===== src/rtl/counter_sequencer.sv =====
// Loadable up/down count sequencer with terminal match, pause/hold,
// abort and optional auto-reload; done pulses once per terminal match.
module counter_sequencer #(
    parameter int bits = 4
) (
    input  logic            clk,
    input  logic            rst,
    input  logic            start,
    input  logic            stop,
    input  logic            pause,
    input  logic            dir,
    input  logic            auto_reload,
    input  logic [bits-1:0] load_val,
    input  logic [bits-1:0] term_val,
    output logic [bits-1:0] count,
    output logic            busy,
    output logic            done,
    output logic [7:0]      reload_cnt
);

    typedef enum logic [1:0] {
        IDLE = 2'd0,
        RUN  = 2'd1,
        HOLD = 2'd2,
        DONE = 2'd3
    } state_t;

    localparam logic [bits-1:0] ONE = 1;

    state_t          state_q, state_d;
    logic [bits-1:0] count_q, count_d;
    logic [bits-1:0] load_q, load_d;
    logic [bits-1:0] term_q, term_d;
    logic            dir_q, dir_d;
    logic            reload_q, reload_d;
    logic [7:0]      rcnt_q, rcnt_d;
    logic            done_q, done_d;
    logic            busy_q, busy_d;

    always_ff @(posedge clk or posedge rst) begin
        if (rst) begin
            state_q  <= IDLE;
            count_q  <= '0;
            load_q   <= '0;
            term_q   <= '0;
            dir_q    <= 1'b0;
            reload_q <= 1'b0;
            rcnt_q   <= '0;
            done_q   <= 1'b0;
            busy_q   <= 1'b0;
        end else begin
            state_q  <= state_d;
            count_q  <= count_d;
            load_q   <= load_d;
            term_q   <= term_d;
            dir_q    <= dir_d;
            reload_q <= reload_d;
            rcnt_q   <= rcnt_d;
            done_q   <= done_d;
            busy_q   <= busy_d;
        end
    end

    always_comb begin
        state_d  = state_q;
        count_d  = count_q;
        load_d   = load_q;
        term_d   = term_q;
        dir_d    = dir_q;
        reload_d = reload_q;
        rcnt_d   = rcnt_q;
        done_d   = 1'b0;
        // stop overrides everything and leaves count/reload_cnt untouched
        if (stop) begin
            state_d = IDLE;
        end else begin
            case (state_q)
                IDLE, DONE: begin
                    if (start) begin
                        state_d  = RUN;
                        count_d  = load_val;
                        load_d   = load_val;
                        term_d   = term_val;
                        dir_d    = dir;
                        reload_d = auto_reload;
                        rcnt_d   = '0;
                    end
                end
                RUN: begin
                    if (pause) begin
                        state_d = HOLD;
                    end else if (count_q == term_q) begin
                        done_d = 1'b1;
                        if (reload_q) begin
                            count_d = load_q;
                            if (rcnt_q != 8'hFF) rcnt_d = rcnt_q + 8'd1;
                        end else begin
                            state_d = DONE;
                        end
                    end else begin
                        count_d = dir_q ? count_q + ONE : count_q - ONE;
                    end
                end
                HOLD: begin
                    if (!pause) state_d = RUN;
                end
                default: state_d = IDLE;
            endcase
        end
        busy_d = (state_d == RUN) || (state_d == HOLD);
    end

    assign count      = count_q;
    assign busy       = busy_q;
    assign done       = done_q;
    assign reload_cnt = rcnt_q;

endmodule


===== config.mk =====
export PLATFORM = asap7
export DESIGN_NAME = counter_sequencer
export DESIGN_NICKNAME = d
export VERILOG_FILES = /design/src/rtl/counter_sequencer.sv
export SDC_FILE = /design/constraint.sdc
export NUM_CORES = 1
export LEC_CHECK = 0
export BUFFER_PORTS_ARGS = -buffer_cell BUFx2_ASAP7_75t_R
export CAP_MARGIN = 20
export CELL_PAD_IN_SITES_DETAIL_PLACEMENT = 0
export CELL_PAD_IN_SITES_GLOBAL_PLACEMENT = 1
export CORE_ASPECT_RATIO = 1.75
export CORE_MARGIN = 1
export CORE_UTILIZATION = 41
export CORNER = WC
export DETAILED_ROUTE_END_ITERATION = 6
export PLACE_DENSITY_LB_ADDON = 0.1
export SLEW_MARGIN = 20
export SYNTH_ARGS = -nofsm -noshare
export SYNTH_HDL_FRONTEND = slang
export SYNTH_SLANG_ARGS = --single-unit

===== constraint.sdc =====
# times in ps, capacitances in fF
create_clock -name clk -period 460 [get_ports clk]
set_input_delay 115 -clock clk [delete_from_list [all_inputs] [get_ports clk]]
set_output_delay 115 -clock clk [all_outputs]
set_load 1 [all_outputs]

==> results of run 1 <==
## power breakdown
part	switching [mW]	leakage, nW	internal, mW	total, mW
logic	0.0463	217	0.0610	0.108
registers	0.0117	60.0	0.0586	0.0704
clock network	0.0159	6.13	0.0110	0.0270
## placed cells by master (no fill, tap or decap), types with 5 or more instances in the layout
master	n
BUFx2	45
DFFASRHQNx1	26
TIEHIx1	26
INVx1	23
NAND2x1	18
OA21x2	16
AO21x1	10
XNOR2x2	7
AND3x1	6
OR3x1	6
NOR2x1	5
AND2x2	5
AND4x1	5
## flip-flops by register name, summed over array words and instances (netlist names)
name,cells
term_q,4
reload_cnt,8
busy,1
done,1
state_q,2
count,4
reload_q,1
dir_q,1
load_q,4
## worst min path at each step
stage,from,to,slack [ps],depth (start not counted)
CTS,term_val[2],term_q[2],57,2
finish,term_val[2],term_q[2],58,2
global placement,load_q[0],load_q[0],105,2
detailed placement,load_q[0],load_q[0],104,2
floorplan,load_q[2],load_q[2],99,2
global route,term_val[1],term_q[1],52,2
## area by class of cell
type / count / area, µm² / area share, %
multi-input cells: 113 / 12.73 / 41.35
clock buffers: 4 / 0.3937 / 1.279
repair buffers: 46 / 3.499 / 11.37
tie cells: 26 / 1.137 / 3.695
well taps: 74 / 2.158 / 7.011
inverters: 23 / 1.006 / 3.269
flip-flops and latches: 26 / 9.856 / 32.02
## stage by stage
stage	hold slack (ps)	worst slack, ps	instances
2_1_floorplan	98.90	-24.12	199
3_3_place_gp	104.5	22.05	308
3_5_place_dp	104.3	13.05	308
4_1_cts	56.89	14.15	312
5_1_grt	52.02	2.460	312
6_report	58.22	12.91	312
## cells by family (layout without fill, tap and decap cells)
family,count (synthesis),count (layout),share of synthesized area [%]
buffers and inverters,34,73,8.274
xor gates and xnor gates,12,12,7.861
and+or+nand+nor,58,58,22.46
DFF,26,26,39.95
other,1,26,0.1773
AOI/OAI and AO/OA,42,42,20.45
adders and majority gates,1,1,0.8274
## metal layers
metal,share of wire (%),up-vias
M7,0,-
M6,0,0
M5,3.8,0
M4,4.4,21
M3,59,48
M2,32,966
M1,-,688
## worst max-delay path: cells and delay by family (launching register included)
family	cells	cell delay (ps)
compound gates	1	27
buf+inv	1	45
xor+xnor	1	52
simple gates	3	168
flops	1	130
==> run_results.csv, run 1 <==
group,metric,value,unit
run_status,status,"finished clean",
critical_path,critical_path.cell_chain,"XOR2x2, OR4x1, BUFx3, NOR3x1, AND4x1, AO21x1",
timing,fin_crit,447.1,ps
critical_path,crit_fanout,8,
clock_tree,cts_sinks,26,
logic_synthesis,avgSynthCellArea,0.1418,µm²
logic_synthesis,yosysTopAreaCell,"DFFASRHQNx1",
clock_tree,cts_buffers,3,
clock_tree,post-cts-setup-buffers,0,
placed_design,gp_congestion,0.5197,
finish,syn_to_final_growth,24.77,%
clock_tree,tritoncts,"done",
power,power_per_cell_area,6658,mW/mm²
timing,fin_tns_setup,0,ps
grt,grt_max_degree,27,
power,total_power,204.9,µW
finish,fin_area,30.78,µm²
critical_path,end_kind,"flip-flop",
drt,vias,1723,
critical_path,worstPathArrival,500,ps
timing,slew_headroom,45.39,%
placed_design,port_buffers,28,
placed_design,placed_cell_area,30.38,µm²
timing,skew,7.921,ps
power,p_leak,282.8,nW
critical_path,crit_start,"count[0]",
worst_hold_path,min_path_type,"primary input to flip-flop",
floorplan,ios,29,
finish,finish.utilization,52.83,%
critical_path,start_kind,"flip-flop",
grt,busiest_layer,"M3",
grt,grt_use_m4,1.563,%
logic_synthesis,ys_seq_area_share,39.95,%
critical_path,rr_worst_depth,6,
critical_path,reg2reg_setup_slack,13,ps
finish,nFillCells,359,
floorplan,dieArea,96.40,µm²
critical_path,crit_path_max_incr_delay,130,ps
grt,grtUsagem2,11.43,%
logic_synthesis,synth_cell_type_count,34,
critical_path,worstSetupPathType,"flip-flop to flip-flop",
critical_path,slowest_stage,"DFFASRHQNx1",
critical_path,reg2reg_to,"reload_cnt[5]",
finish,antenna_cells,0,
grt,grt_pass1_vias,1768,
floorplan,initial_core_util,42.34,%
critical_path,required,513,ps
floorplan,rows,37,
clock_tree,cts-root-buf,"BUFx2",
drt,first_pass_iters,3,
grt,track_usage,6.541,%
drt,wirelength,479,µm
finish,drive_gt1_share,39.08,%
drt,drt_iter0_drc,16,
clock_tree,clk_pin_slew_worst_paths,70,ps
drt,wl_m2,153,µm
finish,fin_nets,255,
logic_synthesis,synth_area_leaders,"DFFASRHQNx1 (40%), OA21x2 (6.6%), NAND2x1 (6.4%), XNOR2x2 (4.6%), INVx1 (4.1%)",
clock_tree,clk_path_buf_depth,2,
logic_synthesis,async_flop_share,100.0,%
clock_tree,clk_latency,76,ps
logic_synthesis,yosys-top-cells-count,"DFFASRHQNx1 (26), INVx1 (23), NAND2x1 (18), OA21x2 (16), AO21x1 (10)",
drt,drcViolationCount,0,
clock_tree,htreeDepth,1,
timing,timing.fmax,2237,MHz
logic_synthesis,yosysTopAreaCellShare,39.95,%
timing,fin_crit_sh,97.19,%
drt,viasPerCell,5.522,
power,irDropWorstVdd,0.002743,V
floorplan,die_h,12.26,µm
drt,m4_length,21,µm
timing,hold_viol_final,0,
floorplan,die_w,7.863,µm
run,max-cap-violations,0,
logic_synthesis,post_synth_inst_count,174,
critical_path,rr_startpoint,"count[0]",
timing,rsz0062_at_grt,"false",
grt,grt_overflow_total,0,
logic_synthesis,yosysWarnings,1,
critical_path,endpoint,"reload_cnt[5]",
clock_tree,post_cts_resized,0,
grt,grtUsagem3,16.00,%
logic_synthesis,yosysMostFrequentCell,"DFFASRHQNx1",
grt,grt_pass1_wl,798,µm
timing,maxSlewViolCount,0,
drt,route.m3.wl,285,µm
timing,tightest_slew,174.8,ps
drt,antenna_left,0,
placed_design,detailed_place_hpwl,388.7,µm
logic_synthesis,synth_flop_cell,"DFFASRHQNx1",
floorplan,coreArea,58.26,µm²
clock_tree,hold_buffers,0,
logic_synthesis,ys_ff_latch,26,
drt,wl_per_cell,1.535,µm
logic_synthesis,netlist_area,24.67,µm²
timing,setup_viol,0,
(Power assumes the default switching activity.)
==> inputs of run 2 (changes only) <==
Settings changed: CORE_UTILIZATION 41 to 34.
==> run_results.csv, run 2 (synthesis results as in run 1) <==
group,metric,value,unit
run_status,status,"finished clean",
placed_design,detailed_place_hpwl,412.4,µm
drt,viasPerCell,5.649,
grt,track_usage,5.908,%
timing,hold_viol_final,0,
clock_tree,tritoncts,"done",
clock_tree,clk_latency,78,ps
placed_design,port_buffers,28,
critical_path,crit_path_max_incr_delay,112,ps
timing,skew,4.018,ps
grt,grt_pass1_vias,1773,
finish,largest_reg_flops,8,
floorplan,die_w,8.439,µm
drt,wl_per_cell,1.577,µm
drt,first_pass_iters,2,
timing,fin_tns_setup,0,ps
floorplan,rows,41,
timing,rsz0062_at_grt,"false",
clock_tree,hold_buffers,0,
grt,grt_overflow_total,0,
drt,route.m3.wl,287,µm
placed_design,gp_congestion,0.4983,
critical_path,critical_path.cell_chain,"XOR2x2, OR4x1, BUFx3, NOR3x1, AND4x1, AO21x1",
finish,drive_gt1_share,38.82,%
grt,grt_max_degree,16,
timing,whs,63.93,ps
floorplan,ios,29,
finish,fin_nets,255,
finish,syn_to_final_growth,25.42,%
floorplan,dieArea,112.0,µm²
critical_path,worstSetupPathType,"flip-flop to flip-flop",
critical_path,crit_fanout,8,
timing,timing.fmax,2312,MHz
timing,fin_crit,432.5,ps
power,power_per_cell_area,6552,mW/mm²
timing,setup_viol,0,
critical_path,slowest_stage,"DFFASRHQNx1",
drt,wl_m2,173,µm
clock_tree,post-cts-setup-buffers,0,
finish,final_common_cell,"BUFx2",
clock_tree,cts-root-buf,"BUFx4",
drt,vias,1802,
timing,maxSlewViolCount,0,
clock_tree,clk_pin_slew_worst_paths,41,ps
timing,slew_headroom,47.49,%
grt,grt_pass1_wl,831,µm
critical_path,start_kind,"flip-flop",
finish,antenna_cells,0,
critical_path,end_kind,"flip-flop",
drt,drcViolationCount,0,
clock_tree,cts_sinks,26,
clock_tree,post_cts_resized,0,
floorplan,initial_core_util,34.97,%
worst_hold_path,min_path_type,"primary input to flip-flop",
drt,antenna_left,0,
floorplan,die_h,13.27,µm
clock_tree,htreeDepth,1,
clock_tree,clk_path_buf_depth,2,
drt,drt_iter0_drc,32,
clock_tree,cts_buffers,3,
drt,wirelength,503,µm
timing,fin_crit_sh,94.01,%
drt,m4_length,18,µm
critical_path,required,513,ps
floorplan,coreArea,70.54,µm²
timing,tightest_slew,168.0,ps
critical_path,worstPathArrival,486,ps
finish,layout_common_cells,"BUFx2 (41), DFFASRHQNx1 (26), TIEHIx1 (26)",
power,p_leak,282.3,nW
drt,top_layer,"M5",
power,irDropWorstVdd,0.001557,V
run,max-cap-violations,0,
## run 2: critical path, delay by kind of cell, from the launching register on
family	cells	cell delay (ps)
XOR/XNOR	1	49
flip-flops	1	112
buffers and inverters	1	45
AO/OA/AOI/OAI	1	25
AND/OR/NAND/NOR	3	174
## run 2: where the power goes
| part | switching (mW) | internal (mW) |
|---|---|---|
| logic | 0.0475 | 0.0609 |
| registers | 0.0104 | 0.0587 |
| clock network | 0.0157 | 0.00932 |
| total | 0.0735 | 0.129 |
## run 2: worst paths after layout
path | from | endpoint | slack (ps) | depth (start not counted)
min | term_val[0] | term_q[0] | 64 | 2
max in group asynchronous | rst | load_q[2] | 267 | 3
max reg2reg | count[1] | reload_cnt[5] | 28 | 6
min reg2reg | load_q[0] | load_q[0] | 104 | 2
max | count[1] | reload_cnt[5] | 28 | 6
min in group asynchronous | rst | reload_cnt[7] | 68 | 2
## run 2: area by class of cell
cell class | count | area (µm²)
clock buffers | 3 | 0.3062
fillers | 398 | 39.60
inverters | 23 | 1.006
multi-input cells | 113 | 12.73
flip-flops and latches | 26 | 9.856
well taps | 82 | 2.391
tie cells | 26 | 1.137
repair buffers | 46 | 3.514
## run 2: metal layers
| metal | up-vias | GRT usage (%) |
|---|---|---|
| M1 | 686 | - |
| M2 | 1054 | 10.91 |
| M3 | 44 | 13.54 |
| M4 | 18 | 1.263 |
| M5 | 0 | 2.761 |
| M6 | 0 | 0 |
| M7 | - | 0 |
## run 2: metrics by stage
step | instance area, µm² | worst slack, ps | utilization, % | power [mW] | instances
finish | 30.94 | 27.53 | 43.86 | 0.2027 | 319
global route | 30.94 | 16.79 | 43.86 | 0.2117 | 319
CTS | 30.94 | 27.66 | 43.86 | 0.2047 | 319
detailed placement | 30.63 | 16.00 | 43.43 | 0.1798 | 316
global placement | 30.63 | 20.63 | 43.43 | 0.1792 | 316
floorplan | 25.76 | -24.12 | - | 0.1601 | 199
==> inputs of run 3 (changes only) <==
Settings changed: CORE_UTILIZATION 34 to 35.
==> run_results.csv, run 3 (synthesis results as in run 1) <==
group,metric,value,unit
drt,drcViolationCount,0,
power,switching_share,35.97,%
finish,nFillCells,383,
timing,finalWorstSetupSlack,14.91,ps
placed_design,port_buffers,28,
grt,grt_pass1_vias,1794,
floorplan,die_w,8.346,µm
floorplan,dieArea,109.4,µm²
timing,maxSlewViolCount,0,
power,internal_power,129.1,µW
timing,timing.fmax,2247,MHz
finish,syn_to_final_growth,25.47,%
power,clkPwrFrac,11.7,%
clock_tree,tritoncts,"done",
finish,layout_common_cells,"BUFx2 (44), DFFASRHQNx1 (26), TIEHIx1 (26)",
timing,skew,4.256,ps
drt,drt_iter0_drc,21,
worst_hold_path,min_path_type,"primary input to flip-flop",
drt,wl_per_cell,1.586,µm
clock_tree,cts-root-buf,"BUFx4",
critical_path,worstPathArrival,517,ps
critical_path,crit_path_max_incr_delay,121,ps
power,p_sw,72.65,µW
power,power_per_cell_area,6526,mW/mm²
floorplan,rows,40,
timing,hold_viol_final,0,
clock_tree,htreeDepth,1,
clock_tree,hold_buffers,0,
clock_tree,clk_latency,77,ps
power,comb_power_share,53.3,%
critical_path,crit_fanout,6,
drt,vias,1720,
finish,largest_reg_flops,8,
run_status,status,"finished clean",
placed_design,detailed_place_hpwl,426.3,µm
finish,final_common_cell,"BUFx2",
critical_path,critical_path.cell_chain,"XOR2x2, OR4x1, OR5x1, OR3x1, AO32x1",
drt,wirelength,506,µm
drt,viasPerCell,5.392,
timing,whs,66.98,ps
placed_design,dp_slack,8.841,ps
clock_tree,clk_pin_slew_worst_paths,38,ps
drt,antenna_left,0,
critical_path,start_kind,"flip-flop",
timing,tightest_slew,172.6,ps
power,irDropWorstVdd,0.001270,V
finish,antenna_cells,0,
critical_path,worstSetupPathType,"flip-flop to flip-flop",
clock_tree,post-cts-setup-buffers,0,
power,p_leak,281.9,nW
power,seqPwrFrac,35.1,%
finish,drive_gt1_share,39.33,%
floorplan,initial_core_util,36.15,%
run,max-cap-violations,0,
grt,grt_max_degree,15,
clock_tree,clk_path_buf_depth,2,
critical_path,end_kind,"flip-flop",
critical_path,slowest_stage,"DFFASRHQNx1",
clock_tree,cts_buffers,3,
finish,fin_nets,257,
timing,rsz0062_at_grt,"false",
timing,setup_viol,0,
grt,grt_overflow_total,0,
timing,fin_crit,445.1,ps
grt,track_usage,6.135,%
clock_tree,cts_sinks,26,
floorplan,die_h,13.11,µm
clock_tree,post_cts_resized,0,
drt,first_pass_iters,2,
floorplan,coreArea,68.23,µm²
placed_design,gp_congestion,0.5066,
timing,fin_crit_sh,96.76,%
grt,grt_pass1_wl,841,µm
timing,slew_headroom,46.05,%
floorplan,ios,29,
critical_path,required,532,ps
placed_design,placed_cell_area,30.65,µm²
finish,fin_area,30.95,µm²
## run 3: layout make-up
cell class                 instances  area, µm²  area share, %
tie                               26      1.137          3.674
inverter                          23      1.006          3.250
sequential                        26      9.856          31.84
timing repair buffer              48      3.587          11.59
multi-input combinational        113      12.73          41.12
clock buffer                       3     0.3062         0.9892
tap                               80      2.333          7.537
## run 3: metal layers
layer	track usage [%]	vias up	wire length (µm)
M7	0	-	0
M6	0	0	0
M5	2.407	0	26
M4	1.236	24	22
M3	14.75	56	290
M2	11.13	950	167
M1	-	690	-
## run 3: worst paths after layout
path                                 end  cells past startpoint  slack [ps]   startpoint
setup / recovery           reload_cnt[2]                      5          15     count[1]
hold / removal                  reload_q                      2          67  auto_reload
setup reg to reg           reload_cnt[2]                      5          15     count[1]
hold reg to reg                load_q[0]                      2         106    load_q[0]
max in group asynchronous      load_q[3]                      3         260          rst
min in group asynchronous  reload_cnt[7]                      2          74          rst
## run 3: worst max-delay path: cells and delay by family (launching register included)
family	cells	cell delay [ps]
AOI/OAI and AO/OA	1	45
and+or+nand+nor	3	221
xor gates and xnor gates	1	52
DFF	1	121
## run 3: per-stage QoR
step	cells	utilization [%]	setup TNS [ps]	power (mW)
2_1_floorplan	199	-	-24.12	0.1601
3_3_place_gp	316	44.91	0	0.1786
3_5_place_dp	316	44.91	0	0.1802
4_1_cts	319	45.36	0	0.2039
5_1_grt	319	45.36	0	0.2105
6_report	319	45.36	0	0.2020
## run 3: power groups by stage
stage / clock network [mW] / registers, mW / logic (mW)
final: 0.0236 / 0.0708 / 0.108
after global routing: 0.0255 / 0.0717 / 0.113
after CTS: 0.0246 / 0.0710 / 0.108
after detailed placement: 0 / 0.0723 / 0.108
after global placement: 0 / 0.0719 / 0.107
after floorplan: 0 / 0.0716 / 0.0885
